$ cat config.mk
export PLATFORM = ihp-sg13g2
export DESIGN_NAME = jk_mod_counter
export DESIGN_NICKNAME = d
export VERILOG_FILES = /design/src/rtl/jk_pkg.sv /design/src/rtl/jk_cell.sv /design/src/rtl/jk_mod_counter.sv
export SDC_FILE = /design/constraint.sdc
export NUM_CORES = 1
export LEC_CHECK = 0
export BUFFER_PORTS_ARGS = -buffer_cell sg13g2_buf_2
export CAP_MARGIN = 0
export CORE_AREA = 18 18 81 84
export CTS_BUF_LIST = sg13g2_buf_4 sg13g2_buf_8 sg13g2_buf_16
export DETAILED_ROUTE_END_ITERATION = 7
export DIE_AREA = 0 0 99 102
export PLACE_DENSITY_LB_ADDON = 0.08
export SKIP_CTS_REPAIR_TIMING = 1
export SLEW_MARGIN = 20
export SYNTH_ARGS = -nofsm -noshare
export SYNTH_HDL_FRONTEND = slang
export SYNTH_SLANG_ARGS = --single-unit
$ cat constraint.sdc
create_clock -name clk -period 1.2 [get_ports clk]
set_input_delay 0.3 -clock clk [delete_from_list [all_inputs] [get_ports clk]]
set_output_delay 0.3 -clock clk [all_outputs]
set_load 0.05 [all_outputs]
$ cat src/rtl/jk_pkg.sv
// jk_pkg: JK excitation encodings shared by the counter cells
package jk_pkg;
  typedef enum logic [1:0] {
    JK_HOLD   = 2'b00,
    JK_RESET  = 2'b01,
    JK_SET    = 2'b10,
    JK_TOGGLE = 2'b11
  } jk_e;
endpackage

$ cat src/rtl/jk_cell.sv
// jk_cell: single JK flip-flop with synchronous active-low reset
module jk_cell
  import jk_pkg::*;
(
  input  logic clk,
  input  logic rst_n,
  input  logic j,
  input  logic k,
  output logic q,
  output logic qm
);
  jk_e jk;
  logic q_d, q_q;
  // JK characteristic equation, with {j,k} taken as the excitation code
  always_comb begin
    jk = jk_e'({j, k});
    q_d = jk == JK_TOGGLE ? ~q_q : jk == JK_SET ? 1'b1 : jk == JK_RESET ? 1'b0 : q_q;
  end
  // state register
  always_ff @(posedge clk) begin
    if (!rst_n) q_q <= 1'b0;
    else q_q <= q_d;
  end
  assign q  = q_q;
  assign qm = ~q_q;
endmodule

$ cat src/rtl/jk_mod_counter.sv
// jk_mod_counter: modulo-MOD up/down counter built from JK flip-flop cells
module jk_mod_counter #(
  parameter int WIDTH = 4,
  parameter int MOD   = 10
) (
  input  logic             clk,
  input  logic             rst_n,
  input  logic             en,
  input  logic             up_dn,
  input  logic             load,
  input  logic [WIDTH-1:0] din,
  output logic [WIDTH-1:0] q,
  output logic [WIDTH-1:0] qm,
  output logic             tc,
  output logic             wrap,
  output logic             load_err
);
  localparam logic [WIDTH:0]   MOD_X = (WIDTH+1)'(MOD);
  localparam logic [WIDTH-1:0] TOP   = WIDTH'(MOD - 1);
  logic [WIDTH-1:0] nxt, din_eff, j, k;
  logic ld_ok, illegal, at_end, wrap_d, wrap_q, load_err_d, load_err_q;
  // next state, per-cell excitation and pulse conditions; illegal states fall back to 0
  always_comb begin
    ld_ok      = {1'b0, din} < MOD_X;
    din_eff    = ld_ok ? din : '0;
    illegal    = {1'b0, q} >= MOD_X;
    at_end     = up_dn ? q == TOP : q == '0;
    nxt        = !rst_n ? '0 : load ? din_eff : !en ? q :
                 (illegal || at_end) ? ((illegal || up_dn) ? '0 : TOP) :
                 up_dn ? q + WIDTH'(1) : q - WIDTH'(1);
    j          = !rst_n ? '0 : load ? din_eff : q ^ nxt;
    k          = !rst_n ? '1 : load ? ~din_eff : q ^ nxt;
    tc         = en & ~load & at_end;
    wrap_d     = rst_n & ~load & en & at_end;
    load_err_d = rst_n & load & ~ld_ok;
  end
  // one-cycle pulse registers
  always_ff @(posedge clk) begin
    if (!rst_n) begin
      wrap_q     <= 1'b0;
      load_err_q <= 1'b0;
    end else begin
      wrap_q     <= wrap_d;
      load_err_q <= load_err_d;
    end
  end
  assign wrap     = wrap_q;
  assign load_err = load_err_q;
  for (genvar i = 0; i < WIDTH; i++) begin : g_cell
    jk_cell u_cell (
      .clk  (clk),
      .rst_n(rst_n),
      .j    (j[i]),
      .k    (k[i]),
      .q    (q[i]),
      .qm   (qm[i])
    );
  end
endmodule
==> impl_metrics.ini, run 1 <==
[status]
outcome = finished with violations
violations = negative setup slack

[drt]
drt_iter0_markers = 40
dr.pass1.iters = 4
drtAntennaViolNets = 0
vias_per_cell = 5.211
wl_per_cell_um = 22.44
vias = 495
finalWirelength_mm = 2.132
drc_errors = 0

[layout]
syn2layout_area_growth_pct = 29.37
most-common-layout-cells = 20 x buf_2, 8 x inv_1, 7 x o21ai_1, 7 x buf_1
nets = 106
diodes = 0
postLayoutCoreUtil = 0.2810
drive_gt1_frac = 0.2947
final_common_cell = buf_2
design_area_um2 = 1127

[global_route]
grt_pass1_wl_mm = 3.513
grt_pass1_vias = 540
grtUsageTotal = 0.03327
grt_max_degree = 9
grt_overflow_total = 0
antenna_found_initial = 0

[timing]
post-route-period-util = 1.039
finalSetupViolCount = 1
max_freq_ghz = 0.8019
hold_viol_final = 0
skew_ns = 0.001361
slew_violations = 0
setup_ws_ns = -0.04704
drv_fanout = 0
final.min_clock_period_ns = 1.247
relSlewSlack = 0.9141
rsz0062_at_grt = yes
worst_pin_slew_ns = 0.2154

[worst_setup_path]
cp-startpoint = up_dn
cp_top_family = simple AND/OR/NAND/NOR gates
path_depth = 5
criticalPathCategory = primary input to output pin
critPathSlowestCell = nor4_2
cp-endpoint = tc
r2r_slack_ns = 0.23
path_max_fanout = 3
worst-path-buf-inv = 2
r2r-start = g_cell[2].u_cell.q$_SDFFE_PN0P_
worstReg2RegEnd = g_cell[1].u_cell.q$_SDFFE_PN0P_
slowest_delay_ns = 0.18
rr_worst_depth = 5
path_cells = buf_2 -> or2_2 -> mux2_1 -> nor4_2 -> buf_8
worst_setup_path_start_kind = primary input
crit_required_ns = 0.90
cp-end-kind = output pin
crit_arrival_ns = 0.95

[placed_design]
postPlaceCellArea_um2 = 1063
dpl.hpwl_mm = 1.841
port_buffers = 19
place.gp.congestion = 0.4701

[clocking]
cts_sinks = 6
clk_pin_slew_ns = 0.03
cts.path.max_buffers = 2
cts_tree = done
cts-root-buf = buf_4
numCtsBuffers = 3
cts_max_level = 1
insertion_delay_ns = 0.16

[worst_hold_path]
hp-start = rst_n
hold_depth = 2
hold_path_class = primary input to flop

[floorplanning]
rows = 17
die_x_um = 99
initial_core_util = 0.2172
taps = 0
dieArea_um2 = 10100
io_pins = 20
die_h_um = 102
core_area_um2 = 4010

[yosys]
yosysWarnings = 1
synth_cells = 68
netlist_area_um2 = 870.9
ys_seq_area_frac = 0.3375
synthDistinctLibCells = 23
syn_area_per_cell_um2 = 12.81
ys_ff_latch = 6

[power]
power.leakage_nw = 181.5
ir_worst_vdd_uv = 1857
power_density_nw_per_um2 = 493.9

[run]
drv_cap = 0
-- logic make-up after synthesis --
kind of cell / share of synthesized area
XOR/XNOR: 0.01667
AO/OA/AOI/OAI: 0.1687
flip-flops: 0.3375
AND/OR/NAND/NOR: 0.3042
buffers and inverters: 0.1438
other: 0.008333
multiplexers: 0.02083
-- worst reg2reg max path: cells and delay by family, from the launching register on --
| family | cells | stage delay, ns |
|---|---|---|
| buf+inv | 2 | 0.21 |
| simple gates | 1 | 0.16 |
| compound gates | 2 | 0.27 |
| flops | 1 | 0.19 |
-- worst min path at each step --
stage                                      end  slack [ns]
3_3_place_gp                   wrap$_SDFF_PN0_        0.47
2_1_floorplan  g_cell[1].u_cell.q$_SDFFE_PN0P_        0.37
4_1_cts                        wrap$_SDFF_PN0_        0.32
5_1_grt                        wrap$_SDFF_PN0_        0.33
3_5_place_dp                   wrap$_SDFF_PN0_        0.47
6_report                       wrap$_SDFF_PN0_        0.32
-- area by class of cell --
cell class | count | area (um2)
Tie cell | 6 | 43.55
Timing Repair Buffer | 28 | 255.8
Sequential cell | 6 | 295.7
Fill cell | 300 | 2883
Clock buffer | 3 | 43.55
Inverter | 8 | 43.55
Multi-Input combinational cell | 44 | 444.5
-- per-stage QoR --
step	setup slack, ns	total power, mW	hold slack [ns]	setup TNS (ns)	instances
2_1_floorplan	-0.01562	0.3796	0.3723	-0.02397	73
3_3_place_gp	-0.05011	0.4209	0.4686	-0.05011	92
3_5_place_dp	-0.06314	0.4205	0.4730	-0.06314	92
4_1_cts	-0.07189	0.5597	0.3192	-0.07442	95
5_1_grt	-0.08306	0.5868	0.3294	-0.08306	95
6_report	-0.04704	0.5565	0.3201	-0.04704	95
-- where the power goes --
part	internal, mW	switching (mW)
sequential	0.284	0.00318
clock	0.0909	0.0456
combinational	0.0470	0.0859
total	0.422	0.135
-- cell usage after synthesis (all sizes together) --
master | count | area share
a21oi | 6 | 0.063
a221oi | 2 | 0.033
and2 | 1 | 0.010
and4 | 1 | 0.019
buf | 9 | 0.094
dfrbpq | 6 | 0.34
inv | 8 | 0.050
mux2 | 1 | 0.021
nand2 | 3 | 0.025
nand2b | 5 | 0.052
nand3 | 2 | 0.021
nand4 | 3 | 0.038
nor2 | 5 | 0.042
nor3 | 2 | 0.021
nor4 | 2 | 0.038
o21ai | 7 | 0.073
or2 | 2 | 0.023
or4 | 1 | 0.017
tiehi | 1 | 0.0083
xnor2 | 1 | 0.017
-- state kept, by name, summed over array words and instances, names as in the netlist --
register         count
g_cell.u_cell.q      4
load_err             1
wrap                 1
-- metal layers --
| layer | routed length, um | track usage |
|---|---|---|
| Metal2 | 1314 | 0.09215 |
| Metal3 | 794 | 0.04571 |
| Metal4 | 23 | 0 |
| Metal5 | 0 | 0 |
Power figures use the tool's default switching activity.
==> run 2, diff against run 1 <==
--- a/config.mk
+++ b/config.mk
@@ -7,10 +7,10 @@
 export LEC_CHECK = 0
 export BUFFER_PORTS_ARGS = -buffer_cell sg13g2_buf_2
 export CAP_MARGIN = 0
-export CORE_AREA = 18 18 81 84
+export CORE_AREA = 30 30 93 96
 export CTS_BUF_LIST = sg13g2_buf_4 sg13g2_buf_8 sg13g2_buf_16
 export DETAILED_ROUTE_END_ITERATION = 7
-export DIE_AREA = 0 0 99 102
+export DIE_AREA = 0 0 123 126
 export PLACE_DENSITY_LB_ADDON = 0.08
 export SKIP_CTS_REPAIR_TIMING = 1
 export SLEW_MARGIN = 20
==> run 2 against run 1 <==
  * The run still ends with negative setup slack unresolved
  * Clock skew is 0.00058 ns lower
  * Global-route usage is 1.1 points lower
  * Sequential share of layout area is 0.085 points higher
  * Critical path depth stayed put
  * Clock power hardly changed
  * Sequential power hardly changed
  * Largest power group unchanged
==> impl_metrics.ini, run 2 (synthesis gave the netlist of run 1 again) <==
[clocking]
cts-root-buf = buf_4
insertion_delay_ns = 0.16
cts_sinks = 6
clk_pin_slew_ns = 0.03
cts.path.max_buffers = 2
cts_max_level = 1
numCtsBuffers = 3
cts_tree = done

[timing]
drv_fanout = 0
hold_viol_final = 0
slew_violations = 0
post-route-period-util = 1.032
max_freq_ghz = 0.8074
worst_pin_slew_ns = 0.2090
rsz0062_at_grt = yes
skew_ns = 0.0007817
finalSetupViolCount = 1
relSlewSlack = 0.9166
setup_ws_ns = -0.03859
final.min_clock_period_ns = 1.239

[drt]
vias = 477
wl_per_cell_um = 24.83
drc_errors = 0
drt_iter0_markers = 18
vias_per_cell = 5.021
dr.pass1.iters = 3
drtAntennaViolNets = 0
finalWirelength_mm = 2.359

[floorplanning]
die_x_um = 123
taps = 0
initial_core_util = 0.2172
core_area_um2 = 4010
die_h_um = 126
dieArea_um2 = 15500
io_pins = 20
rows = 17

[placed_design]
port_buffers = 19
dpl.hpwl_mm = 2.092
dp_cells = 92
place_ws_ns = -0.06081
place.gp.congestion = 0.4721

[worst_setup_path]
criticalPathCategory = primary input to output pin
crit_arrival_ns = 0.94
path_max_fanout = 3
cp-end-kind = output pin
crit_required_ns = 0.90
worst_setup_path_start_kind = primary input

[global_route]
antenna_found_initial = 0
grt_pass1_wl_mm = 3.657
grt_max_degree = 9
grt_overflow_total = 0
grtUsageTotal = 0.02223
grt_pass1_vias = 548

[layout]
diodes = 0
fillers = 310
largest_register_ffs = 4
most-common-layout-cells = 18 x buf_2, 9 x buf_1, 8 x inv_1
stdcell_count = 95
final-seq-area_um2 = 295.7
multiInputGateArea_um2 = 444.5
syn2layout_area_growth_pct = 28.96
final_common_cell = buf_2
drive_gt1_frac = 0.2737
nets = 106

[power]
power.leakage_nw = 179.0
ir_worst_vdd_uv = 3740
power_density_nw_per_um2 = 493.8

[status]
outcome = finished with violations
violations = negative setup slack

[run]
drv_cap = 0

[worst_hold_path]
hold_path_class = primary input to flop
[run 2: stage by stage]
| step | hold slack, ns | setup TNS (ns) | area [um2] | total power [mW] | utilization |
|---|---|---|---|---|---|
| floorplan | 0.3723 | -0.02397 | 907.2 | 0.3796 | - |
| global placement | 0.4633 | -0.05441 | 1063 | 0.4224 | 0.2652 |
| detailed placement | 0.4524 | -0.06081 | 1063 | 0.4218 | 0.2652 |
| CTS | 0.3173 | -0.07563 | 1107 | 0.5598 | 0.2760 |
| global route | 0.3196 | -0.09391 | 1123 | 0.5862 | 0.2801 |
| finish | 0.3190 | -0.03859 | 1123 | 0.5546 | 0.2801 |
[run 2: cell type report]
cell class | instances | share of cell area
multi-input combinational | 44 | 0.3958
sequential | 6 | 0.2633
timing repair buffer | 28 | 0.2246
clock buffer | 3 | 0.03877
inverter | 8 | 0.03877
tie | 6 | 0.03877
[run 2: critical path: stages]
cell	delay (ns)
buf_2	0.06
or2_2	0.13
mux2_1	0.12
nor4_2	0.18
buf_8	0.15
[run 2: layer usage]
layer,wire length (um),up-vias,track usage
Metal1,-,284,-
Metal5,0,-,0
Metal4,0,0,0
Metal3,817,0,0.02949
Metal2,1541,193,0.06394
[run 2: path summary, 6_finish.rpt]
kind / from / to / slack (ns) / cells after the start
setup reg to reg: g_cell[0].u_cell.q$_SDFFE_PN0P_ / g_cell[1].u_cell.q$_SDFFE_PN0P_ / 0.21 / 5
hold reg to reg: g_cell[2].u_cell.q$_SDFFE_PN0P_ / wrap$_SDFF_PN0_ / 0.47 / 3
setup / recovery: up_dn / tc / -0.04 / 5
hold / removal: rst_n / wrap$_SDFF_PN0_ / 0.32 / 2
[run 2: power by group]
part | switching, mW | internal (mW)
logic | 0.0867 | 0.0460
registers | 0.00293 | 0.284
clock network | 0.0441 | 0.0909
==> run 3, diff against run 2 <==
--- a/config.mk
+++ b/config.mk
@@ -11,6 +11,7 @@
 export CTS_BUF_LIST = sg13g2_buf_4 sg13g2_buf_8 sg13g2_buf_16
 export DETAILED_ROUTE_END_ITERATION = 7
 export DIE_AREA = 0 0 123 126
+export MAX_ROUTING_LAYER = Metal4
 export PLACE_DENSITY_LB_ADDON = 0.08
 export SKIP_CTS_REPAIR_TIMING = 1
 export SLEW_MARGIN = 20
==> run 3 against run 2 <==
  * The flow still finishes with violations (negative setup slack)
  * Via count down 0.84%
  * Global-route usage up 0.86 points
  * Core utilization unchanged
  * Sequential share of layout area unchanged
  * Count of clock-buffer cells in the layout unchanged
  * Register-to-register slack about the same
  * Worst hold slack about the same
  * Cell count unchanged
  * Setup slack worse by 0.00076 ns
==> impl_metrics.ini, run 3 (synthesis gave the netlist of run 1 again) <==
[power]
power_density_nw_per_um2 = 494.2
power.leakage_nw = 179.0
ir_worst_vdd_uv = 3750

[worst_setup_path]
path_max_fanout = 3
cp-end-kind = output pin
worstReg2RegEnd = g_cell[1].u_cell.q$_SDFFE_PN0P_
worst_setup_path_start_kind = primary input
r2r-start = g_cell[0].u_cell.q$_SDFFE_PN0P_
criticalPathCategory = primary input to output pin
crit_required_ns = 0.90
r2r_slack_ns = 0.21
rr_worst_depth = 5
crit_arrival_ns = 0.94

[timing]
hold_viol_final = 0
hold_ws_ns = 0.3190
setup_ws_ns = -0.03934
skew_ns = 0.0009535
drv_fanout = 0
post-route-period-util = 1.033
worst_pin_slew_ns = 0.2093
max_freq_ghz = 0.8069
final.min_clock_period_ns = 1.239
finalSetupViolCount = 1
slew_violations = 0
rsz0062_at_grt = yes
relSlewSlack = 0.9165

[clocking]
cts_tree = done
cts_max_level = 1
insertion_delay_ns = 0.16
numCtsBuffers = 3
cts.path.max_buffers = 2
cts_sinks = 6
cts-root-buf = buf_4
clk_pin_slew_ns = 0.03

[drt]
wl_per_cell_um = 24.86
dr.pass1.iters = 4
vias_per_cell = 4.979
metal3_length_um = 819
vias = 473
highest_layer = Metal3
drtAntennaViolNets = 0
drc_errors = 0
metal4_length_um = 0
metal2Wirelength_mm = 1.542
drt_iter0_markers = 19
finalWirelength_mm = 2.362

[floorplanning]
io_pins = 20
initial_core_util = 0.2172
core_area_um2 = 4010
die_h_um = 126
rows = 17
dieArea_um2 = 15500
die_x_um = 123
taps = 0

[layout]
fillers = 310
multiInputGateArea_um2 = 444.5
final_common_cell = buf_2
postLayoutCoreUtil = 0.2801
nets = 106
drive_gt1_frac = 0.2737
most-common-layout-cells = 18 x buf_2, 9 x buf_1, 8 x inv_1
diodes = 0
syn2layout_area_growth_pct = 28.96
final-seq-area_um2 = 295.7
design_area_um2 = 1123
largest_register_ffs = 4

[status]
outcome = finished with violations
violations = negative setup slack

[global_route]
grt_pass1_vias = 552
grt_overflow_total = 0
antenna_found_initial = 0
grt_pass1_wl_mm = 3.643
grt_max_degree = 9
grtUsageTotal = 0.03080

[run]
drv_cap = 0

[placed_design]
dpl.hpwl_mm = 2.092
port_buffers = 19
postPlaceCellArea_um2 = 1063
place.gp.congestion = 0.5789
place_ws_ns = -0.06081

[worst_hold_path]
hp-start = rst_n
hold_path_class = primary input to flop
hold_depth = 2
hold_end = wrap$_SDFF_PN0_
[run 3: critical path: stages]
cell    delay, ns
buf_2        0.06
or2_2        0.13
mux2_1       0.12
nor4_2       0.18
buf_8        0.15
[run 3: cell type report]
cell class,count,area share
Clock buffer,3,0.03877
Multi-Input combinational cell,44,0.3958
Sequential cell,6,0.2633
Timing Repair Buffer,28,0.2246
Tie cell,6,0.03877
Inverter,8,0.03877
[run 3: worst max path at each step]
stage	from	end	slack, ns	depth (start not counted)
after CTS	g_cell[0].u_cell.q$_SDFFE_PN0P_	tc	-0.08	4
after floorplan	up_dn	tc	-0.02	3
after detailed placement	up_dn	tc	-0.06	5
after global placement	up_dn	tc	-0.05	5
final	up_dn	tc	-0.04	5
after global routing	g_cell[0].u_cell.q$_SDFFE_PN0P_	tc	-0.09	4
[run 3: layer usage]
layer / vias to the layer above / global-route usage
Metal2: 191 / 0.06364
Metal1: 282 / -
Metal4: 0 / 0
Metal3: 0 / 0.02927
Metal5: - / -
[run 3: power breakdown]
part	internal (mW)	switching, mW
clock network	0.0909	0.0444
registers	0.284	0.00302
logic	0.0460	0.0867
total	0.421	0.134
[run 3: per-stage QoR]
stage	TNS [ns]	std cells	power, mW
floorplan	-0.02397	73	0.3796
global placement	-0.05441	92	0.4224
detailed placement	-0.06081	92	0.4218
CTS	-0.07563	95	0.5598
global route	-0.09343	95	0.5847
finish	-0.03934	95	0.5550
